==> src/rtl/samples_mem_pkg.sv <==
// Shared types and constants for the sample/program RAM loader and arbiter.
package samples_mem_pkg;

  localparam int IOCTL_ADDR_W = 25;
  localparam int IOCTL_DATA_W = 8;

  // Image lifecycle: EMPTY (no image), LOAD (download window open),
  // DRAIN (window closed, last byte still buffered), READY (image valid).
  typedef enum logic [1:0] {
    EMPTY = 2'd0,
    LOAD  = 2'd1,
    DRAIN = 2'd2,
    READY = 2'd3
  } state_t;

endpackage

==> src/rtl/samples_mem_loader_arbiter_if.sv <==
// Bus bundle between the loader/arbiter and its parent: ioctl download path,
// CPU request/ack bus and the single RAM port.
//
// Handshake semantics:
//  - ioctl: ioctl_wr is a one-cycle strobe; the arbiter raises ioctl_wait the
//    cycle after it buffers a byte and keeps it high until that byte has been
//    sent to the RAM. The HPS must not strobe again while ioctl_wait is high.
//  - cpu: cpu_req (with cpu_we/cpu_addr/cpu_wdata) is held stable until
//    cpu_ack; cpu_ack is a one-cycle pulse and cpu_rdata is valid only with it.
//  - mem: mem_we/mem_rd are single-cycle strobes qualified by mem_addr;
//    mem_rdata holds read data from the clock edge after mem_rd.
interface samples_mem_loader_arbiter_if #(
  parameter int ADDR_WIDTH = 13,
  parameter int DATA_WIDTH = 8
) ();
  import samples_mem_pkg::*;

  logic                    ioctl_download;
  logic                    ioctl_wr;
  logic [IOCTL_ADDR_W-1:0] ioctl_addr;
  logic [IOCTL_DATA_W-1:0] ioctl_data;
  logic                    ioctl_wait;

  logic                    cpu_req;
  logic                    cpu_we;
  logic [ADDR_WIDTH-1:0]   cpu_addr;
  logic [DATA_WIDTH-1:0]   cpu_wdata;
  logic                    cpu_ack;
  logic [DATA_WIDTH-1:0]   cpu_rdata;

  logic [ADDR_WIDTH-1:0]   mem_addr;
  logic [DATA_WIDTH-1:0]   mem_wdata;
  logic                    mem_we;
  logic                    mem_rd;
  logic [DATA_WIDTH-1:0]   mem_rdata;

  // Arbiter view.
  modport slave (
    input  ioctl_download, ioctl_wr, ioctl_addr, ioctl_data,
    output ioctl_wait,
    input  cpu_req, cpu_we, cpu_addr, cpu_wdata,
    output cpu_ack, cpu_rdata,
    output mem_addr, mem_wdata, mem_we, mem_rd,
    input  mem_rdata
  );

  // Parent view: HPS, CPU and RAM side.
  modport master (
    output ioctl_download, ioctl_wr, ioctl_addr, ioctl_data,
    input  ioctl_wait,
    output cpu_req, cpu_we, cpu_addr, cpu_wdata,
    input  cpu_ack, cpu_rdata,
    input  mem_addr, mem_wdata, mem_we, mem_rd,
    output mem_rdata
  );

endinterface

==> src/rtl/samples_ioctl_holding_reg.sv <==
// One-entry buffer for an ioctl download byte. A strobe is accepted only when
// enabled and empty; the entry stays full until the arbiter pops it, and the
// full flag doubles as the HPS stall (ioctl_wait).
module samples_ioctl_holding_reg
  import samples_mem_pkg::*;
(
  input  logic                    clk,
  input  logic                    reset,
  input  logic                    wr,
  input  logic                    enable,
  input  logic [IOCTL_ADDR_W-1:0] addr_in,
  input  logic [IOCTL_DATA_W-1:0] data_in,
  input  logic                    pop,
  output logic                    accept,
  output logic                    full,
  output logic [IOCTL_ADDR_W-1:0] addr,
  output logic [IOCTL_DATA_W-1:0] data,
  output logic                    stall
);

  // A strobe arriving while full is dropped; the HPS protocol never does it.
  assign accept = wr && enable && !full;
  assign stall  = full;

  // Capture on accept, release on pop; accept and pop are mutually exclusive.
  always_ff @(posedge clk) begin
    if (reset) begin
      full <= 1'b0;
      addr <= '0;
      data <= '0;
    end else if (accept) begin
      full <= 1'b1;
      addr <= addr_in;
      data <= data_in;
    end else if (pop) begin
      full <= 1'b0;
    end
  end

endmodule

==> src/rtl/samples_mem_loader_arbiter.sv <==
// Owns the single RAM port shared by the ioctl image download and the CPU.
// Buffers download bytes, stalls the HPS, tracks image length and overflow,
// and arbitrates CPU accesses (buffered download byte always wins).
// Optional feature: define SAMPLES_LOADER_CKSUM_EN to add load_cksum, the
// mod-256 sum of in-range bytes written during the current download.
module samples_mem_loader_arbiter
  import samples_mem_pkg::*;
#(
  parameter int ADDR_WIDTH = 13,
  parameter int DATA_WIDTH = 8
) (
  input  logic                          clk,
  input  logic                          reset,
  samples_mem_loader_arbiter_if.slave   bus,
  output logic                          rom_loaded,
  output logic [ADDR_WIDTH:0]           img_len,
  output logic                          load_ovf,
`ifdef SAMPLES_LOADER_CKSUM_EN
  output logic [7:0]                    load_cksum,
`endif
  output state_t                        state
);

  state_t                  state_next;
  logic                    download_q;
  logic                    rise;
  logic                    cpu_window;
  logic                    hold_accept;
  logic                    hold_full;
  logic [IOCTL_ADDR_W-1:0] hold_addr;
  logic [IOCTL_DATA_W-1:0] hold_data;
  logic                    hold_stall;
  logic                    issue;
  logic                    in_range;
  logic                    grant;
  logic                    ack_q;
  logic                    rd_mem_q;
  logic [ADDR_WIDTH:0]     len_cand;
  logic [ADDR_WIDTH:0]     img_len_next;

  samples_ioctl_holding_reg u_hold (
    .clk     (clk),
    .reset   (reset),
    .wr      (bus.ioctl_wr),
    .enable  (state == LOAD),
    .addr_in (bus.ioctl_addr),
    .data_in (bus.ioctl_data),
    .pop     (issue),
    .accept  (hold_accept),
    .full    (hold_full),
    .addr    (hold_addr),
    .data    (hold_data),
    .stall   (hold_stall)
  );

  assign rise       = bus.ioctl_download && !download_q;
  assign cpu_window = (state == EMPTY) || (state == READY);
  // A buffered byte is retired every cycle it is present; reset discards it.
  assign issue      = hold_full && !reset;
  assign in_range   = (hold_addr[IOCTL_ADDR_W-1:ADDR_WIDTH] == '0);
  assign len_cand   = {1'b0, hold_addr[ADDR_WIDTH-1:0]} + (ADDR_WIDTH+1)'(1);
  // One CPU access in flight; the ack cycle itself never grants, and a
  // download rise in the same cycle pre-empts the CPU.
  assign grant      = !reset && bus.cpu_req && cpu_window && !rise && !ack_q && !hold_full;

  // Image length after this cycle's RAM write, used for the end-of-load decision.
  always_comb begin
    img_len_next = img_len;
    if (issue && in_range && (len_cand > img_len)) begin
      img_len_next = len_cand;
    end
  end

  // Next-state logic for the image lifecycle.
  always_comb begin
    state_next = state;
    case (state)
      EMPTY, READY: begin
        if (rise) state_next = LOAD;
      end
      LOAD: begin
        if (!bus.ioctl_download) begin
          if (hold_accept) state_next = DRAIN;
          else             state_next = (img_len_next != '0) ? READY : EMPTY;
        end
      end
      DRAIN: begin
        // Entered with the last byte buffered; it is written this cycle.
        state_next = (img_len_next != '0) ? READY : EMPTY;
      end
      default: state_next = EMPTY;
    endcase
  end

  // State register.
  always_ff @(posedge clk) begin
    if (reset) state <= EMPTY;
    else       state <= state_next;
  end

  // RAM port mux: buffered download byte first, then a granted CPU access.
  always_comb begin
    bus.mem_addr  = '0;
    bus.mem_wdata = '0;
    bus.mem_we    = 1'b0;
    bus.mem_rd    = 1'b0;
    if (issue) begin
      bus.mem_addr  = hold_addr[ADDR_WIDTH-1:0];
      bus.mem_wdata = hold_data;
      bus.mem_we    = in_range;
    end else if (grant) begin
      bus.mem_addr = bus.cpu_addr;
      if (bus.cpu_we) begin
        bus.mem_wdata = bus.cpu_wdata;
        bus.mem_we    = 1'b1;
      end else if (state == READY) begin
        bus.mem_rd = 1'b1;
      end
    end
  end

  // Download edge detect, CPU ack pipeline, image length and overflow tracking.
  always_ff @(posedge clk) begin
    if (reset) begin
      download_q <= 1'b0;
      ack_q      <= 1'b0;
      rd_mem_q   <= 1'b0;
      img_len    <= '0;
      load_ovf   <= 1'b0;
    end else begin
      download_q <= bus.ioctl_download;
      ack_q      <= grant;
      rd_mem_q   <= bus.mem_rd;
      if (cpu_window && rise) begin
        img_len  <= '0;
        load_ovf <= 1'b0;
      end else begin
        img_len <= img_len_next;
        if (issue && !in_range) load_ovf <= 1'b1;
      end
    end
  end

`ifdef SAMPLES_LOADER_CKSUM_EN
  logic [7:0] cksum;

  // Running mod-256 sum of bytes actually written to RAM this download.
  always_ff @(posedge clk) begin
    if (reset) begin
      cksum <= '0;
    end else if (cpu_window && rise) begin
      cksum <= '0;
    end else if (issue && in_range) begin
      cksum <= cksum + hold_data;
    end
  end

  assign load_cksum = cksum;
`endif

  assign rom_loaded     = (state == READY);
  assign bus.ioctl_wait = hold_stall;
  assign bus.cpu_ack    = ack_q;
  assign bus.cpu_rdata  = rd_mem_q ? bus.mem_rdata : '0;

endmodule
==> src/flat_wrapper.sv <==
// flat-port wrapper written by rule: the top's interface ports become plain ports
module samples_mem_loader_arbiter_flat import samples_mem_pkg::*;
#(
  parameter int ADDR_WIDTH = 13,
  parameter int DATA_WIDTH = 8
)
  (clk, reset, rom_loaded, img_len, load_ovf, state, bus_ioctl_download, bus_ioctl_wr, bus_ioctl_addr, bus_ioctl_data, bus_ioctl_wait, bus_cpu_req, bus_cpu_we, bus_cpu_addr, bus_cpu_wdata, bus_cpu_ack, bus_cpu_rdata, bus_mem_addr, bus_mem_wdata, bus_mem_we, bus_mem_rd, bus_mem_rdata);
  samples_mem_loader_arbiter_if #(.ADDR_WIDTH(ADDR_WIDTH), .DATA_WIDTH(DATA_WIDTH)) bus_i ();
  input  logic clk;
  input  logic reset;
  output logic rom_loaded;
  output logic [ADDR_WIDTH:0] img_len;
  output logic load_ovf;
  output state_t state;
  input wire logic [$bits(bus_i.ioctl_download)-1:0] bus_ioctl_download;
  input wire logic [$bits(bus_i.ioctl_wr)-1:0] bus_ioctl_wr;
  input wire logic [$bits(bus_i.ioctl_addr)-1:0] bus_ioctl_addr;
  input wire logic [$bits(bus_i.ioctl_data)-1:0] bus_ioctl_data;
  output wire logic [$bits(bus_i.ioctl_wait)-1:0] bus_ioctl_wait;
  input wire logic [$bits(bus_i.cpu_req)-1:0] bus_cpu_req;
  input wire logic [$bits(bus_i.cpu_we)-1:0] bus_cpu_we;
  input wire logic [$bits(bus_i.cpu_addr)-1:0] bus_cpu_addr;
  input wire logic [$bits(bus_i.cpu_wdata)-1:0] bus_cpu_wdata;
  output wire logic [$bits(bus_i.cpu_ack)-1:0] bus_cpu_ack;
  output wire logic [$bits(bus_i.cpu_rdata)-1:0] bus_cpu_rdata;
  output wire logic [$bits(bus_i.mem_addr)-1:0] bus_mem_addr;
  output wire logic [$bits(bus_i.mem_wdata)-1:0] bus_mem_wdata;
  output wire logic [$bits(bus_i.mem_we)-1:0] bus_mem_we;
  output wire logic [$bits(bus_i.mem_rd)-1:0] bus_mem_rd;
  input wire logic [$bits(bus_i.mem_rdata)-1:0] bus_mem_rdata;
  assign bus_i.ioctl_download = bus_ioctl_download;
  assign bus_i.ioctl_wr = bus_ioctl_wr;
  assign bus_i.ioctl_addr = bus_ioctl_addr;
  assign bus_i.ioctl_data = bus_ioctl_data;
  assign bus_ioctl_wait = bus_i.ioctl_wait;
  assign bus_i.cpu_req = bus_cpu_req;
  assign bus_i.cpu_we = bus_cpu_we;
  assign bus_i.cpu_addr = bus_cpu_addr;
  assign bus_i.cpu_wdata = bus_cpu_wdata;
  assign bus_cpu_ack = bus_i.cpu_ack;
  assign bus_cpu_rdata = bus_i.cpu_rdata;
  assign bus_mem_addr = bus_i.mem_addr;
  assign bus_mem_wdata = bus_i.mem_wdata;
  assign bus_mem_we = bus_i.mem_we;
  assign bus_mem_rd = bus_i.mem_rd;
  assign bus_i.mem_rdata = bus_mem_rdata;
  samples_mem_loader_arbiter #(.ADDR_WIDTH(ADDR_WIDTH), .DATA_WIDTH(DATA_WIDTH)) u_core (.clk(clk), .reset(reset), .bus(bus_i), .rom_loaded(rom_loaded), .img_len(img_len), .load_ovf(load_ovf), .state(state));
endmodule
==> config.mk <==
export PLATFORM = ihp-sg13g2
export DESIGN_NAME = samples_mem_loader_arbiter_flat
export DESIGN_NICKNAME = d
export VERILOG_FILES = /design/src/rtl/samples_mem_pkg.sv /design/src/rtl/samples_mem_loader_arbiter_if.sv /design/src/rtl/samples_ioctl_holding_reg.sv /design/src/rtl/samples_mem_loader_arbiter.sv /design/src/flat_wrapper.sv
export SDC_FILE = /design/constraint.sdc
export NUM_CORES = 1
export LEC_CHECK = 0
export BUFFER_PORTS_ARGS = -buffer_cell sg13g2_buf_2
export CAP_MARGIN = 20
export CORE_MARGIN = 17
export CORE_UTILIZATION = 35
export DETAILED_ROUTE_END_ITERATION = 16
export SYNTH_ARGS = -nofsm -noshare
export SYNTH_HDL_FRONTEND = slang
export SYNTH_SLANG_ARGS = --single-unit
==> constraint.sdc <==
create_clock -name clk -period 2.95 [get_ports clk]
set_input_delay 0.295 -clock clk [delete_from_list [all_inputs] [get_ports clk]]
set_output_delay 0.295 -clock clk [all_outputs]
set_load 0.03 [all_outputs]
==> ihp-sg13g2_excerpts/config.mk <==
# Some lines of ihp-sg13g2/config.mk
# A value set with ?= is a default, which the design's own settings replace.
export DONT_USE_CELLS += \
sg13g2_lgcp_1 \
sg13g2_sighold \
sg13g2_slgcp_1 \
sg13g2_dfrbp_2
export CORE_MARGIN ?= 17.5
export PLACE_DENSITY ?= 0.65
export MIN_ROUTING_LAYER    ?= Metal2
export MAX_ROUTING_LAYER    ?= Metal5
==> ihp-sg13g2_excerpts/tech.lef <==
# Some lines of ihp-sg13g2/lef/sg13g2_tech.lef
LAYER Metal2
  TYPE ROUTING ;
  DIRECTION VERTICAL ;
  PITCH 0.48 ;
  WIDTH 0.20 ;
END Metal2
LAYER Metal3
  TYPE ROUTING ;
  DIRECTION HORIZONTAL ;
  PITCH 0.42 ;
  WIDTH 0.20 ;
END Metal3
LAYER Metal4
  TYPE ROUTING ;
  DIRECTION VERTICAL ;
  PITCH 0.48 ;
  WIDTH 0.20 ;
END Metal4
LAYER Metal5
  TYPE ROUTING ;
  DIRECTION HORIZONTAL ;
  PITCH 0.42 ;
  WIDTH 0.20 ;
END Metal5
# Some lines of ihp-sg13g2/lef/sg13g2_stdcell.lef
SITE CoreSite
  CLASS CORE ;
  SIZE 0.48 BY 3.78 ;
END CoreSite
==> ihp-sg13g2_excerpts/setRC.tcl <==
# Some lines of ihp-sg13g2/setRC.tcl
# Resistance in kohm and capacitance in pF, per um of wire. Final timing uses extracted values instead.
set_layer_rc -layer Metal2 -resistance 2.53519E-03 -capacitance 1.69121E-04
set_layer_rc -layer Metal3 -resistance 1.54329E-03 -capacitance 1.82832E-04
set_layer_rc -layer Metal4 -resistance 6.31424E-04 -capacitance 1.66454E-04
set_layer_rc -layer Metal5 -resistance 6.84051E-04 -capacitance 8.57431E-05
set_wire_rc -signal -resistance 2.07259E-03 -capacitance 1.73072E-04
set_wire_rc -clock -resistance 2.48603E-03 -capacitance 1.44812E-04
==> ihp-sg13g2_excerpts/cells.lib <==
/* Parts of the Liberty data used for synthesis and timing (excerpt, values as in the source). It
   holds, for a selection of cell families, the type with the most total area after synthesis of run
   1. Some cells of the worst setup path after synthesis of run 1 are included. Some of that path's
   arcs have their delay table, in full. Of an arc's conditions, only those that set its delay on
   the path are kept. Everything else is left out. */
/* ihp-sg13g2/lib/sg13g2_stdcell_typ_1p20V_25C.lib */
library (sg13g2_stdcell_typ_1p20V_25C) {
  delay_model : table_lookup;
  capacitive_load_unit (1,pf);
  leakage_power_unit : "1pW";
  time_unit : "1ns";
  voltage_unit : "1V";
  nom_temperature : 25;
  nom_voltage : 1.2;
  operating_conditions (sg13g2_stdcell_typ_1p20V_25C) {
    process : 1;
    temperature : 25;
    voltage : 1.2;
  }
  lu_table_template (TIMING_DELAY_7x7ds1) {
    variable_1 : input_net_transition;
    variable_2 : total_output_net_capacitance;
  }
  cell (sg13g2_a21oi_1) {
    area : 9.072;
    cell_leakage_power : 114.477;
    pin (Y) {
      direction : "output";
      function : "!((A1*A2)+B1)";
    }
    pin (A1) {
      direction : "input";
      capacitance : 0.00301392;
    }
    pin (A2) {
      direction : "input";
      capacitance : 0.00304949;
    }
    pin (B1) {
      direction : "input";
      capacitance : 0.00287829;
    }
  }
  cell (sg13g2_a221oi_1) {
    area : 14.5152;
    pin (Y) {
      direction : "output";
      function : "!((A1*A2)+(B1*B2)+C1)";
      timing () {
        related_pin : "B1";
        timing_sense : negative_unate;
        timing_type : combinational;
        when : "(A1 * !A2 * B2 * !C1)";
        cell_rise (TIMING_DELAY_7x7ds1) {
          index_1 ("0.0186, 0.0966, 0.174, 0.3294, 0.6408, 1.263, 2.5074");
          index_2 ("0.001, 0.0234, 0.039, 0.0648, 0.108, 0.18, 0.3");
          values ( \
            "0.0954356, 0.296232, 0.433787, 0.660945, 1.04095, 1.67418, 2.72955", \
            "0.122105, 0.32595, 0.464102, 0.691878, 1.0722, 1.70558, 2.76193", \
            "0.141586, 0.351917, 0.490416, 0.718543, 1.0994, 1.73289, 2.78956", \
            "0.169938, 0.40228, 0.54362, 0.772564, 1.15366, 1.78748, 2.84372", \
            "0.207464, 0.48954, 0.64349, 0.881386, 1.26593, 1.90095, 2.95675", \
            "0.254606, 0.618826, 0.801697, 1.06937, 1.4767, 2.12261, 3.17955", \
            "0.323366, 0.80188, 1.03714, 1.36095, 1.83484, 2.5348, 3.6255" \
          );
        }
      }
    }
    pin (A1) {
      direction : "input";
      capacitance : 0.00296655;
    }
    pin (A2) {
      direction : "input";
      capacitance : 0.00300247;
    }
    pin (B1) {
      direction : "input";
      capacitance : 0.00292453;
    }
    pin (B2) {
      direction : "input";
      capacitance : 0.00302059;
    }
    pin (C1) {
      direction : "input";
      capacitance : 0.0028559;
    }
  }
  cell (sg13g2_and4_2) {
    area : 16.3296;
    pin (X) {
      direction : "output";
      function : "(A*B*C*D)";
      timing () {
        related_pin : "C";
        timing_sense : positive_unate;
        timing_type : combinational;
        cell_fall (TIMING_DELAY_7x7ds1) {
          index_1 ("0.0186, 0.0966, 0.174, 0.3294, 0.6408, 1.263, 2.5074");
          index_2 ("0.001, 0.0468, 0.078, 0.1296, 0.216, 0.36, 0.6");
          values ( \
            "0.0852265, 0.1525, 0.188285, 0.246199, 0.342134, 0.501525, 0.76698", \
            "0.126342, 0.194354, 0.230308, 0.288234, 0.384208, 0.543599, 0.808827", \
            "0.156907, 0.22674, 0.262706, 0.320672, 0.416803, 0.576135, 0.841798", \
            "0.202949, 0.277186, 0.313225, 0.371119, 0.466973, 0.626225, 0.891883", \
            "0.268372, 0.351641, 0.388276, 0.446351, 0.542198, 0.701093, 0.966423", \
            "0.350654, 0.448836, 0.487774, 0.547783, 0.642449, 0.801341, 1.06532", \
            "0.450688, 0.567966, 0.612334, 0.676692, 0.772584, 0.930938, 1.19506" \
          );
        }
      }
    }
    pin (A) {
      direction : "input";
      capacitance : 0.00237367;
    }
    pin (B) {
      direction : "input";
      capacitance : 0.00249258;
    }
    pin (C) {
      direction : "input";
      capacitance : 0.00249039;
    }
    pin (D) {
      direction : "input";
      capacitance : 0.0024971;
    }
  }
  cell (sg13g2_dfrbpq_1) {
    area : 48.9888;
    cell_leakage_power : 510.516;
    pin (Q) {
      direction : "output";
      function : "IQ";
      timing () {
        related_pin : "CLK";
        timing_sense : non_unate;
        timing_type : rising_edge;
        cell_rise (TIMING_DELAY_7x7ds1) {
          index_1 ("0.0186, 0.0966, 0.174, 0.3294, 0.6408, 1.263, 2.5074");
          index_2 ("0.001, 0.0234, 0.039, 0.0648, 0.108, 0.18, 0.3");
          values ( \
            "0.156312, 0.221556, 0.264872, 0.336742, 0.456284, 0.655461, 0.98727", \
            "0.193883, 0.259702, 0.303134, 0.374646, 0.494267, 0.693571, 1.02603", \
            "0.219552, 0.28525, 0.328671, 0.400172, 0.519756, 0.718981, 1.05283", \
            "0.258003, 0.323679, 0.367198, 0.438686, 0.558207, 0.75734, 1.0894", \
            "0.313349, 0.378983, 0.422406, 0.494019, 0.613563, 0.812697, 1.14462", \
            "0.389671, 0.455303, 0.498808, 0.570266, 0.689911, 0.889149, 1.22102", \
            "0.492522, 0.55849, 0.601935, 0.673454, 0.793027, 0.992345, 1.32417" \
          );
        }
      }
    }
    pin (CLK) {
      direction : "input";
      capacitance : 0.00276968;
    }
    pin (D) {
      direction : "input";
      capacitance : 0.00141962;
    }
    pin (RESET_B) {
      direction : "input";
      capacitance : 0.00508666;
    }
    ff (IQ,IQN) {
      clear : "RESET_B'";
      clocked_on : "CLK";
      next_state : "D";
    }
  }
  cell (sg13g2_nand2_1) {
    area : 7.2576;
    cell_leakage_power : 81.2456;
    pin (Y) {
      direction : "output";
      function : "!(A*B)";
    }
    pin (A) {
      direction : "input";
      capacitance : 0.00288593;
    }
    pin (B) {
      direction : "input";
      capacitance : 0.00297812;
    }
  }
}
Yosys cells after proc, flatten, opt, wreduce, memory -nomap -nowiden

Cells that the tools add are included.

Bits in registers: 54
Output and inout bits: 51
Bits of input ports: 68
Logic and storage cells: 64

Equality and inequality tests: 5
Reductions and logical operators: 27
Mux-type cells: 21
$add $sub $neg: 1
$lt $le $gt $ge: 1

Operators with widths:

| operator                                                                | number |
|---|---|
| 8-bit 2-to-1 mux                                                        | 4 |
| 13-bit 2-to-1 mux                                                       | 2 |
| 13-bit by 1-bit adder with 14-bit output, second input constant         | 1 |
| 14-bit > comparator                                                     | 1 |
| 14-bit 2-to-1 mux                                                       | 1 |
| 14-bit nonzero test                                                     | 1 |
| 1-bit logical AND                                                       | 13 |
| 12-bit zero test                                                        | 1 |
| 1-bit 2-to-1 mux                                                        | 9 |
| 2-bit 2-to-1 mux                                                        | 4 |
| 1-bit zero test                                                         | 6 |
| 2-bit one-hot mux with 3 select lines                                   | 1 |
| 2-bit equality test, second input constant                              | 2 |
| 2-bit OR reduction                                                      | 2 |
| 2-bit by 1-bit equality test with 1-bit output, second input constant   | 1 |
| 2-bit zero test                                                         | 1 |
| 2-bit by 1-bit inequality test with 1-bit output, second input constant | 1 |
| 2-bit inequality test, second input constant                            | 1 |
| 2-bit AND reduction                                                     | 1 |
| 2-bit nonzero test                                                      | 1 |
| 1-bit logical OR                                                        | 1 |

Depth between registers and ports, before layout

Gate-level depths: netlist of run 1.

Word-level depth: 10
Depth in mapped cells: 13
Gate-level depth less buffers: 8

Hierarchy

From an unflattened synthesis of run 1, not the netlist that was laid out.

Cells, all modules: 469
Area, all modules: 7086.2 µm²

Modules (own cells, without submodules):

| module                     | instances | cells an instance | sequential area each (µm²) | area an instance (µm²) |
|---|---|---|---|---|
| samples_mem_loader_arbiter | 1         | 318               | 979.8                      | 3940.0 |
| samples_ioctl_holding_reg  | 1         | 151               | 1665.6                     | 3146.2 |

Least setup slack after synthesis of run 1

No wires, ideal clock.

Kind: reg-to-reg
From: register u_core.u_hold.addr[1]
To: register u_core.img_len[7]
Slack: 1.164 ns
Library setup time: 0.122 ns
Required time: 2.828 ns
Stages on the path, launching flop included: 13
Period minus slack after synthesis: 1.786 ns
Buffers on the path: 4
Data arrival time: 1.664 ns
Cells stage by stage: dfrbpq_1 buf_16 and4_2 buf_8 and3_1 xnor2_1 mux2_2 and4_2 a221oi_1 a21o_1 buf_8 buf_16 mux2_1

Cells in the longest elaborated chain, start to end: 4

RTL lines:

| element                                      | RTL line                          | source |
|---|---|---|
| start: declaration                           | samples_ioctl_holding_reg.sv:16   | `output logic [IOCTL_ADDR_W-1:0] addr,` |
| start signal: assignment                     | samples_ioctl_holding_reg.sv:33   | `addr <= addr_in;` |
| 13-bit by 1-bit adder with 14-bit output (*) | samples_mem_loader_arbiter.sv:61  | `assign len_cand = {1'b0, hold_addr[ADDR_WIDTH-1:0]} + (ADDR_WIDTH+1)'(1);` |
| 14-bit > comparator                          | samples_mem_loader_arbiter.sv:69  | `if (issue && in_range && (len_cand > img_len)) begin` |
| 1-bit logical AND                            | samples_mem_loader_arbiter.sv:69  |  |
| 14-bit 2-to-1 mux (*)                        | samples_mem_loader_arbiter.sv:69  |  |
| end signal: assignment                       | samples_mem_loader_arbiter.sv:138 | `img_len <= img_len_next;` |
| end: declaration                             | samples_mem_loader_arbiter.sv:16  | `output logic [ADDR_WIDTH:0] img_len,` |

Every way passes the cells marked *; elsewhere a longest branch is shown, timed or not.
A chain may end at the register's enable or synchronous reset.

Final worst setup path of run 1

From: register u_core.u_hold.addr[0]
To: register u_core.img_len[5]

The elaborated chain is that of the path after synthesis.

Use of the excerpt's cells after synthesis of run 1

Cells by type:

| library cell                  | number | total area (µm²) |
|---|---|---|
| dfrbpq_1                      | 54     | 2645.4 |
| nand2_1                       | 77     | 558.8 |
| a21oi_1                       | 46     | 417.3 |
| a221oi_1                      | 7      | 101.6 |
| and4_2                        | 3      | 49.0 |
| types not in the excerpt (31) | 297    | 3065.3 |
| all cells                     | 484    | 6837.5 |

Slew, load and delay along the worst setup path after synthesis of run 1

No wires, ideal clock.

Kind: reg-to-reg
Clock arrival at the launching flip-flop: 0.0000 ns

Arcs:

| library cell | arc    | transitions | input transition (ns) | fanout | output load (pF) | cell delay (ns) | arrival at the output (ns) |
|---|---|---|---|---|---|---|---|
| dfrbpq_1     | CLK->Q | rise->rise  | 0.0000                | 1      | 0.0173           | 0.1948          | 0.1948 |
| buf_16       | A->X   | rise->rise  | 0.0798                | 10     | 0.0329           | 0.0919          | 0.2868 |
| and4_2       | B->X   | rise->rise  | 0.0250                | 2      | 0.0118           | 0.1819          | 0.4686 |
| buf_8        | A->X   | rise->rise  | 0.0592                | 10     | 0.0322           | 0.0878          | 0.5565 |
| and3_1       | C->X   | rise->rise  | 0.0312                | 2      | 0.0080           | 0.1314          | 0.6878 |
| xnor2_1      | B->Y   | rise->rise  | 0.0538                | 2      | 0.0081           | 0.1040          | 0.7918 |
| mux2_2       | S->X   | rise->fall  | 0.1006                | 1      | 0.0024           | 0.1969          | 0.9887 |
| and4_2       | C->X   | fall->fall  | 0.0364                | 3      | 0.0085           | 0.1057          | 1.0944 |
| a221oi_1     | B1->Y  | fall->rise  | 0.0323                | 1      | 0.0028           | 0.1168          | 1.2112 |
| a21o_1       | A2->X  | rise->rise  | 0.1057                | 1      | 0.0087           | 0.1452          | 1.3564 |
| buf_8        | A->X   | rise->rise  | 0.0512                | 7      | 0.0479           | 0.0901          | 1.4465 |
| buf_16       | A->X   | rise->rise  | 0.0383                | 10     | 0.0453           | 0.0743          | 1.5208 |
| mux2_1       | S->X   | rise->fall  | 0.0261                | 1      | 0.0014           | 0.1431          | 1.6639 |

Data arrival time: 1.6639 ns
Required time: 2.8282 ns
Slack: 1.1643 ns

==> impl_metrics.csv, run 1 <==
group,metric,value,unit
logic_synthesis,synth_flop_cell,"dfrbpq_1",
die,die_x,174,um
power,total_power,1620,uW
global_route,grt_pass1_vias,3798,
global_route,gr-total-overflow,0,
logic_synthesis,synth.distinct_cells,36,
die,ios,119,
placed_design,portBuffers,118,
clocking,htree_levels,3,
clocking,post_cts_resized,0,
clocking,cts_made_buffers,9,
sta,finClkSkew,0.00237,ns
logic_synthesis,synth_comb_area_leader,"simple AND/OR/NAND/NOR gates",
logic_synthesis,synthMuxAreaShare,4.46,%
clocking,postCtsHoldBufs,0,
setup_path,startpoint_type,"flip-flop",
logic_synthesis,synth_area_per_cell,14.1,um2
sta,worstMarginPinSlew,0.374,ns
clocking,clockRootBuffer,"buf_8",
setup_path,crit_top_cell,"buf_1",
logic_synthesis,syn_inst,484,
final_layout,design_area,0.00825,mm2
sta,setup-tns-final,0,ns
sta,fmax,451,MHz
final_layout,syn_to_final_growth,20.6,%
logic_synthesis,netlist_top_cells_count,"77 x nand2_1, 54 x dfrbpq_1, 46 x a21oi_1",
die,fp-row-count,36,
drt,ant_nets,0,
setup_path,cp.depth,10,
logic_synthesis,ys_seq_area_share,38.7,%
sta,layout_min_cycle_time,2.22,ns
final_layout,fin_nets,728,
power,vdd_ir_drop_max,2140,uV
sta,finalSetupViolCount,0,
setup_path,crit_buf_inv,2,
logic_synthesis,synth.area.top_cells,"dfrbpq_1 39%, nand2_1 8.2%, a21oi_1 6.1%",
sta,worst_slack,0.730,ns
power,power_density,196,mW/mm2
global_route,antenna_found_initial,0,
final_layout,diodes,0,
clocking,cts_tree,"built",
hold_path,worst_hold_path.num_cells,2,
final_layout,layout-drive-gt1-share,22.1,%
die,coreArea,0.0189,mm2
drt,drtIter0Drc,156,
hold_path,hp-start,"u_core.load_ovf",
placed_design,pre_cts_ws,0.718,ns
setup_path,crit_path_top_delay_cell,"nand4_1",
setup_path,crit_family,"simple AND/OR/NAND/NOR gates",
outcome,outcome,"completed",
sta,fanout_violations,0,
placed_design,dpl.hpwl,13.3,mm
global_route,grt_max_degree,9,
die,die_h,174,um
setup_path,max_stage_delay,0.32,ns
setup_path,reg2reg_from,"u_core.u_hold.addr[0]",
logic_synthesis,synth_warnings,1,
placed_design,placed_area,0.00803,mm2
logic_synthesis,synth_top_area_share,38.7,%
setup_path,worstSetupEndpointType,"flip-flop",
setup_path,arrival,2.28,ns
logic_synthesis,synth-compound-area-share,15.4,%
sta,max_slew_margin,85.1,%
clocking,clk_pin_slew,0.03,ns
hold_path,hold_path.class,"flip-flop to flip-flop",
setup_path,startpoint,"u_core.u_hold.addr[0]",
logic_synthesis,synth_xor_area_share,3.18,%
drt,vias,3710,
logic_synthesis,syn_area,0.00684,mm2
run,timing.max_cap.violations,0,
clocking,clkSinkCount,54,
clocking,clock_path_buffers,2,
clocking,clk_latency,0.18,ns
global_route,track_usage,7.28,%
sta,slew_viol_final,0,
setup_path,crit_type,"flip-flop to flip-flop",
logic_synthesis,synth.most_common_cell,"nand2_1",
drt,dr.pass1.iters,4,
setup_path,crit_required,3.01,ns
drt,wire_per_inst,24.5,um
die,start_util,36.1,%
sta,final_hold_viol_count,0,
drt,via_per_inst,5.62,
logic_synthesis,yosys.area_share.simple,27.5,%
clocking,cts_setup_buffers,0,
logic_synthesis,yosys.area.top_type,"dfrbpq_1",
placed_design,routabilityCongestion,0.579,
die,fp.dieArea,0.0302,mm2
setup_path,critPathMaxFanout,8,
setup_path,crit_chain,"buf_1, nand4_1, nor3_2, nor4_1, a21o_2, and4_2, a221oi_1, a21o_1, buf_1, mux2_2",
global_route,grt_pass1_wl,25.5,mm
power,p_leak,0.694,uW
drt,totalWireLength,16.2,mm
logic_synthesis,ys_seq_elements,54,
drt,drc,0,
sta,rsz0062_at_grt,"false",
sta,min_period_over_period,75.2,%
die,nWellTaps,0,
setup_path,rr_worst_depth,10,
-- cells by family (layout without fill, tap and decap cells) --
family / count (synthesis) / after routing
multiplexers: 16 / 16
flip-flops: 54 / 54
AO/OA/AOI/OAI: 103 / 103
AND/OR/NAND/NOR: 217 / 217
buffers and inverters: 78 / 201
other: 1 / 54
XOR/XNOR: 15 / 15
-- tightest hold or removal path: stages, from the launching register on --
cell and delay, ns:
dfrbpq_1 0.18, a21oi_1 0.05, nor2_1 0.03
-- cell usage in the layout, fill, tap and decap left out --
cell type,synthesis,routed
a21o_1,7,7
a21o_2,1,1
a21oi_1,46,46
a221oi_1,7,7
a22oi_1,27,27
and2_1,20,20
and3_1,8,8
and4_2,3,3
buf_1,27,37
buf_2,5,118
buf_8,8,9
dfrbpq_1,54,54
inv_1,34,36
inv_2,1,1
mux2_1,8,8
mux2_2,8,8
nand2_1,77,77
nand2b_1,12,12
nand3_1,7,7
nand3b_1,4,4
nand4_1,8,8
nor2_1,40,40
nor2b_1,13,13
nor3_1,9,9
nor3_2,1,1
nor4_1,9,9
nor4_2,1,1
o21ai_1,15,15
or2_1,1,1
or2_2,3,3
or3_2,1,1
tiehi,1,54
xnor2_1,13,13
xor2_1,2,2
-- routing by layer --
metal   wire length (um)  track usage [%]  share of wire [%]  vias up
Metal3              6990             11.3                 43       56
Metal5                 0                0                  0        -
Metal2              8830             18.7                 55     1687
Metal4               372           0.0449                2.3        0
Metal1                 -                -                  -     1967
-- registers in the layout (all words and copies together), names as in the netlist --
name	flops
u_core.bus.cpu_ack	1
u_core.download_q	1
u_core.img_len	14
u_core.load_ovf	1
u_core.rd_mem_q	1
u_core.state	2
u_core.u_hold.addr	25
u_core.u_hold.data	8
u_core.u_hold.full	1
-- metrics by stage --
step | hold WS [ns] | util (%) | instances
after floorplan | 0.273 | - | 537
after detailed placement | 0.281 | 42.4 | 649
after global placement | 0.278 | 42.4 | 649
after CTS | 0.271 | 43.6 | 660
final | 0.288 | 43.6 | 660
after global routing | 0.279 | 43.6 | 660
-- final timing paths --
check | end | slack, ns
hold reg to reg | u_core.load_ovf | 0.29
setup reg to reg | u_core.img_len[5] | 0.73
setup / recovery | u_core.img_len[5] | 0.73
hold / removal | u_core.load_ovf | 0.29
-- area by class of cell --
cell class              count  area (um2)
repair buffers            155        1340
clock inverters             2        10.9
flip-flops and latches     54        2650
tie cells                  54         392
multi-input cells         351        3460
fillers                  1225       10700
clock buffers               9         212
inverters                  35         192
-- power breakdown --
part / internal [uW] / total (uW) / switching [uW]
logic: 73.9 / 174 / 100
registers: 1020 / 1030 / 11.6
clock network: 227 / 414 / 186
total: 1320 / 1620 / 298
No activity file was read; power rests on OpenSTA's default activity.
==> run 2: changes to the inputs <==
--- a/config.mk
+++ b/config.mk
@@ -5,6 +5,7 @@
 export SDC_FILE = /design/constraint.sdc
 export NUM_CORES = 1
 export LEC_CHECK = 0
+export ABC_AREA = 1
 export BUFFER_PORTS_ARGS = -buffer_cell sg13g2_buf_2
 export CAP_MARGIN = 20
 export CORE_MARGIN = 17
==> constraint.sdc (replaced) <==
create_clock -name clk -period 2.13 [get_ports clk]
set_input_delay 0.213 -clock clk [delete_from_list [all_inputs] [get_ports clk]]
set_output_delay 0.213 -clock clk [all_outputs]
set_load 0.03 [all_outputs]
==> run 2 against run 1 <==
  * The run now ends with setup timing unresolved
  * Worst setup slack worse by 0.96 ns
  * Critical endpoint is now u_core.state[0]
  * Cell area about the same
  * Wire length down 8.4%
  * Critical path type unchanged
  * Non-clock buffer count up 55
  * Highest routed layer unchanged
==> impl_metrics.csv, run 2 <==
group,metric,value,unit
outcome,outcome,"complete, but fails checks",
outcome,violations,"setup timing",
sta,rsz0062_at_grt,"true",
sta,final_hold_viol_count,0,
final_layout,layout-drive-gt1-share,29.2,%
final_layout,final_cells,695,
setup_path,critPathMaxFanout,8,
logic_synthesis,synth_top_area_share,45.1,%
sta,fmax,423,MHz
final_layout,design_area,0.00826,mm2
global_route,grt_pass1_wl,22.2,mm
sta,finClkSkew,0.0112,ns
power,p_sw,649,uW
setup_path,crit_type,"flip-flop to flip-flop",
setup_path,startpoint,"u_core.u_hold.addr[2]",
global_route,grt_max_degree,9,
power,combPwrFrac,24.7,%
sta,slew_viol_final,0,
final_layout,final_cell_mix,"123 x buf_2, 86 x buf_1, 64 x inv_1, 64 x o21ai_1, 54 x tiehi",
clocking,clockRootBuffer,"buf_4",
power,vdd_ir_drop_max,2910,uV
drt,drc,0,
clocking,cts_made_buffers,9,
clocking,cts_tree,"built",
logic_synthesis,synth_flop_cell,"dfrbpq_1",
hold_path,hold_path.class,"input port to flip-flop",
sta,min_period_over_period,111,%
global_route,track_usage,7.32,%
placed_design,placed_area,0.00773,mm2
drt,via_per_inst,5.06,
placed_design,dpl.hpwl,11.8,mm
final_layout,top_regs,"u_core.u_hold.addr (25), u_core.img_len (14), u_core.u_hold.data (8)",
final_layout,syn_to_final_growth,40.6,%
power,power.share.sequential,59.3,%
run,timing.max_cap.violations,0,
final_layout,diodes,0,
power,power_density,316,mW/mm2
placed_design,portBuffers,118,
sta,holdWs,0.112,ns
hold_path,worst_hold_path.num_cells,2,
drt,drtIter0Drc,245,
die,ios,119,
drt,vias,3515,
setup_path,arrival,2.48,ns
sta,layout_min_cycle_time,2.36,ns
power,p_int,1960,uW
sta,worstMarginPinSlew,0.527,ns
die,nWellTaps,0,
logic_synthesis,synth.distinct_cells,26,
clocking,clkSinkCount,54,
logic_synthesis,syn_area,0.00587,mm2
final_layout,fillers,990,
logic_synthesis,ys_seq_area_share,45.1,%
setup_path,worstSetupEndpointType,"flip-flop",
power,p_leak,0.528,uW
die,start_util,36.5,%
global_route,grt.busiest_layer,"Metal2",
setup_path,crit_required,2.25,ns
sta,finalSetupViolCount,3,
logic_synthesis,synth_warnings,1,
setup_path,reg2reg_from,"u_core.u_hold.addr[2]",
drt,wire_per_inst,21.3,um
placed_design,routabilityCongestion,0.594,
die,die_x,164,um
sta,max_slew_margin,79.0,%
sta,fanout_violations,0,
sta,worst_slack,-0.232,ns
setup_path,rr_worst_depth,25,
die,fp-row-count,33,
global_route,use_metal3,11.8,%
hold_path,hp-start,"reset",
clocking,clk_pin_slew,0.06,ns
logic_synthesis,ys_seq_elements,54,
die,coreArea,0.0161,mm2
clocking,clk_latency,0.24,ns
die,die_h,164,um
clocking,postCtsHoldBufs,0,
global_route,antenna_found_initial,0,
logic_synthesis,synth.area.top_cells,"dfrbpq_1 45%, o21ai_1 9.9%, nand2_1 7.9%",
die,fp.dieArea,0.0267,mm2
global_route,metal2_usage,18.1,%
logic_synthesis,synth_area_per_cell,13.4,um2
drt,dr.pass1.iters,4,
final_layout,largest-register,"u_core.u_hold.addr",
drt,totalWireLength,14.8,mm
final_layout,final_common_cell,"buf_2",
power,clkPwrFrac,16.1,%
clocking,clock_path_buffers,2,
global_route,use_metal4,0,%
logic_synthesis,netlist_top_cells_count,"64 x nand2_1, 64 x o21ai_1, 63 x inv_1",
placed_design,dp_cells,663,
global_route,gr-total-overflow,0,
logic_synthesis,syn_inst,437,
placed_design,pre_cts_ws,-0.178,ns
setup_path,startpoint_type,"flip-flop",
final_layout,largest_reg_flops,25,
power,p_sw_share,24.9,%
clocking,htree_levels,3,
logic_synthesis,yosys.area.top_type,"dfrbpq_1",
drt,ant_nets,0,
power,total_power,2610,uW
final_layout,fin_nets,759,
global_route,grt_pass1_vias,3484,
-- run 2: changes by cell type after synthesis, moves of 8 or more --
cell | before | now
mux2_2 | 8 | 0
inv_1 | 34 | 63
mux2_1 | 8 | 0
buf_1 | 27 | 16
nor2_1 | 40 | 26
a22oi_1 | 27 | 5
o21ai_1 | 15 | 64
nand2_2 | 0 | 10
and2_1 | 20 | 0
and3_1 | 8 | 0
nand3_1 | 7 | 28
nor2b_1 | 13 | 4
nand2_1 | 77 | 64
-- run 2: critical path, cell delays in order, from the launching register on --
cell and delay [ns]:
dfrbpq_2 0.20, inv_1 0.05, nor3_2 0.11, buf_1 0.09, buf_1 0.07, buf_1 0.06, buf_1 0.06, buf_1 0.07
buf_1 0.08, buf_1 0.07, nor2_1 0.05, o21ai_1 0.09, nand4_1 0.17, nor3_2 0.13, nand2b_1 0.12, nor3_2 0.12
nor2b_2 0.07, buf_2 0.12, nand3_1 0.09, nand2_2 0.07, nor2_2 0.07, nand2_2 0.05, nor2_2 0.07, nand2_2 0.09
nand2_2 0.04, a21oi_2 0.05
-- run 2: power by group through the flow --
stage	logic, uW	registers, uW	clock network [uW]
2_1_floorplan	350	1570	0
3_3_place_gp	534	1560	0
3_5_place_dp	545	1570	0
4_1_cts	597	1540	428
5_1_grt	712	1550	468
6_report	643	1550	419
-- run 2: logic make-up (layout without fill, tap and decap cells) --
kind of cell	Yosys count	in the layout	synth area share (%)
simple gates	168	168	24.7
compound gates	121	121	18.9
buf+inv	83	288	8.78
flops	54	54	45.1
xor+xnor	10	10	2.47
other cells	1	54	0.124
-- run 2: timing repair --
action | 4_1_cts | 5_1_grt
pin swaps | 18 | 22
setup buffers | 12 | 6
gates resized for setup | 22 | 30
setup endpoints to repair | 3 | 16
-- run 2: area by class of cell --
cell class / count / area (um2) / share of cell area (%)
clock buffers: 13 / 160 / 1.93
clock inverters: 2 / 10.9 / 0.132
inverters: 63 / 345 / 4.18
multi-input cells: 299 / 2880 / 34.8
flip-flops and latches: 54 / 2650 / 32.1
tie cells: 54 / 392 / 4.75
repair buffers: 210 / 1820 / 22.0
-- run 2: stage by stage --
step / util, % / setup TNS [ns]
after global routing: 51.3 / -2.92
after CTS: 50.2 / -0.239
after global placement: 48.0 / -0.153
final: 51.3 / -0.461
after detailed placement: 48.0 / -0.349
after floorplan: - / 0
-- run 2: per-layer routing --
layer | part of all wire, % | wire (um)
Metal5 | 0 | 0
Metal4 | 2.1 | 304
Metal3 | 43 | 6440
Metal2 | 55 | 8090
-- run 2: worst paths after layout --
path	to	slack (ns)
min reg2reg	u_core.u_hold.addr[13]	0.29
min	u_core.state[1]	0.11
max reg2reg	u_core.state[0]	-0.23
max	u_core.state[0]	-0.23
==> run 3: changes to the inputs <==
--- a/config.mk
+++ b/config.mk
@@ -10,7 +10,9 @@
 export CAP_MARGIN = 20
 export CORE_MARGIN = 17
 export CORE_UTILIZATION = 35
+export CTS_CLUSTER_SIZE = 8
 export DETAILED_ROUTE_END_ITERATION = 16
 export SYNTH_ARGS = -nofsm -noshare
 export SYNTH_HDL_FRONTEND = slang
+export SYNTH_HIERARCHICAL = 1
 export SYNTH_SLANG_ARGS = --single-unit
==> run 3 against run 2 <==
  * The run still ends with setup timing unresolved
  * Worst setup slack improved by 0.16 ns
  * Non-clock buffer count fell by 3
  * Sequential power fell by 5%
  * Count of clock-buffer cells in the layout fell by 4
  * Die area rose by 16%
  * Power fell by 5.0%
  * Critical endpoint is now u_core/state[1]
  * Largest power group unchanged
==> impl_metrics.csv, run 3 <==
group,metric,value,unit
sta,rsz0062_at_grt,"true",
die,ios,119,
logic_synthesis,synth_area_per_cell,12.7,um2
sta,fmax,454,MHz
final_layout,fin_nets,876,
logic_synthesis,synth.area.top_cells,"dfrbpq_1 37%, nand2_1 17%, inv_1 7.4%",
clocking,clkSinkCount,54,
global_route,grt_pass1_wl,24.7,mm
hold_path,hold_path.class,"input port to flip-flop",
logic_synthesis,synth_top_area_share,37.4,%
drt,dr.pass1.iters,4,
logic_synthesis,synth.distinct_cells,29,
logic_synthesis,syn_area,0.00707,mm2
global_route,grt_max_degree,9,
final_layout,final_common_cell,"nand2_1",
sta,layout_min_cycle_time,2.20,ns
power,power_density,268,mW/mm2
clocking,clockRootBuffer,"buf_8",
sta,worstMarginPinSlew,0.437,ns
final_layout,fillers,1275,
sta,finalSetupViolCount,2,
final_layout,diodes,0,
setup_path,arrival,2.26,ns
logic_synthesis,ys_seq_elements,54,
placed_design,portBuffers,118,
clocking,clk_latency,0.18,ns
global_route,gr-total-overflow,0,
sta,final_hold_viol_count,0,
die,fp.dieArea,0.0310,mm2
outcome,violations,"setup timing",
sta,fanout_violations,0,
global_route,antenna_found_initial,0,
final_layout,design_area,0.00924,mm2
drt,vias,3925,
die,coreArea,0.0198,mm2
die,die_x,176,um
logic_synthesis,yosys.area.top_type,"dfrbpq_1",
placed_design,dp_cells,770,
sta,min_period_over_period,103,%
sta,max_slew_margin,82.6,%
outcome,outcome,"complete, but fails checks",
run,timing.max_cap.violations,0,
placed_design,placed_area,0.00863,mm2
setup_path,startpoint_type,"flip-flop",
clocking,clk_pin_slew,0.03,ns
die,fp-row-count,37,
clocking,cts_tree,"built",
placed_design,routabilityCongestion,0.563,
final_layout,syn_to_final_growth,30.8,%
drt,totalWireLength,15.6,mm
setup_path,critPathMaxFanout,5,
drt,drtIter0Drc,161,
drt,via_per_inst,4.86,
logic_synthesis,synth_flop_cell,"dfrbpq_1",
clocking,clock_path_buffers,2,
setup_path,crit_required,2.19,ns
global_route,grt_pass1_vias,4089,
die,die_h,176,um
placed_design,dpl.hpwl,12.7,mm
logic_synthesis,syn_inst,557,
setup_path,crit_type,"flip-flop to flip-flop",
final_layout,top_regs,"u_core/u_hold/addr (25), u_core/img_len (14), u_core/u_hold/data (8)",
sta,finClkSkew,0.00328,ns
clocking,cts_made_buffers,9,
setup_path,worstSetupEndpointType,"flip-flop",
final_layout,final_cells,808,
global_route,track_usage,6.79,%
die,nWellTaps,0,
logic_synthesis,netlist_top_cells_count,"169 x nand2_1, 96 x inv_1, 54 x dfrbpq_1",
final_layout,largest_reg_flops,25,
sta,slew_viol_final,0,
final_layout,layout-drive-gt1-share,30.6,%
sta,setup-tns-final,-0.117,ns
drt,wire_per_inst,19.3,um
final_layout,final_cell_mix,"143 x nand2_1, 123 x buf_2, 98 x inv_1",
logic_synthesis,synth.most_common_cell,"nand2_1",
logic_synthesis,ys_seq_area_share,37.4,%
final_layout,largest-register,"u_core/u_hold/addr",
power,vdd_ir_drop_max,6990,uV
drt,drc,0,
power,p_leak,0.696,uW
clocking,htree_levels,3,
drt,ant_nets,0,
placed_design,pre_cts_ws,-0.115,ns
sta,worst_slack,-0.0738,ns
logic_synthesis,synth_warnings,5,
die,start_util,35.7,%
sta,holdWs,0.183,ns
-- run 3: per-stage QoR --
stage	utilization [%]	total power [uW]
floorplan	-	1800
global placement	43.6	1890
detailed placement	43.6	1900
CTS	46.3	2500
global route	46.7	2590
finish	46.7	2480
-- run 3: kinds of logic after synthesis --
group,after synthesis,share of synthesized area [%]
simple gates,324,41.4
buf+inv,116,12.5
compound gates,55,7.24
flops,54,37.4
xor+xnor,6,1.23
other cells,2,0.205
-- run 3: area by class of cell --
cell class	count	area, um2	area share (%)
tie cells	54	392	4.24
clock inverters	2	10.9	0.118
multi-input cells	385	3670	39.7
clock buffers	9	212	2.30
repair buffers	207	1770	19.2
inverters	97	533	5.77
flip-flops and latches	54	2650	28.7
-- run 3: metal layers --
metal	share of wire, %	vias to the layer above	global-route usage [%]	wire [um]
Metal1	-	2172	-	-
Metal2	56	1678	17.1	8660
Metal3	42	71	10.8	6600
Metal4	1.9	4	0	300
Metal5	0.026	-	0	4
-- run 3: power breakdown --
part           switching (uW)  internal, uW
clock network             252           314
logic                     220           223
registers                25.0          1440
-- run 3: worst paths after layout --
path | endpoint | startpoint | depth (start not counted) | slack, ns
setup / recovery | u_core/state[1] | u_core/u_hold/addr[1] | 22 | -0.07
hold / removal | u_core/rd_mem_q | bus_cpu_we | 2 | 0.18
setup reg to reg | u_core/state[1] | u_core/u_hold/addr[1] | 22 | -0.07
hold reg to reg | u_core/load_ovf | u_core/load_ovf | 2 | 0.31
-- run 3: worst max-delay path: stages (launching register included) --
cell      delay [ns]
dfrbpq_2        0.19
nand3_1         0.12
buf_1           0.09
buf_1           0.07
xnor2_1         0.14
nor2_1          0.06
a21oi_1         0.13
nand3_1         0.10
nor2b_1         0.09
nand3b_1        0.12
nor2b_2         0.07
nand2_1         0.07
nor2_1          0.08
a21oi_2         0.10
buf_2           0.11
nand3b_1        0.06
nand2_1         0.08
nor2_2          0.07
nand2_2         0.05
nor2_2          0.08
nand3_1         0.09
nand2_1         0.04
a21oi_1         0.06
-- run 3: what timing repair did --
| item | in CTS | in global routing |
|---|---|---|
| setup endpoints to repair | 2 | 11 |
| pin swaps | 26 | 19 |
| cloned | 0 | 0 |
| hold buffers | 0 | 0 |
| resized for setup | 39 | 11 |
| setup buffers | 23 | 5 |
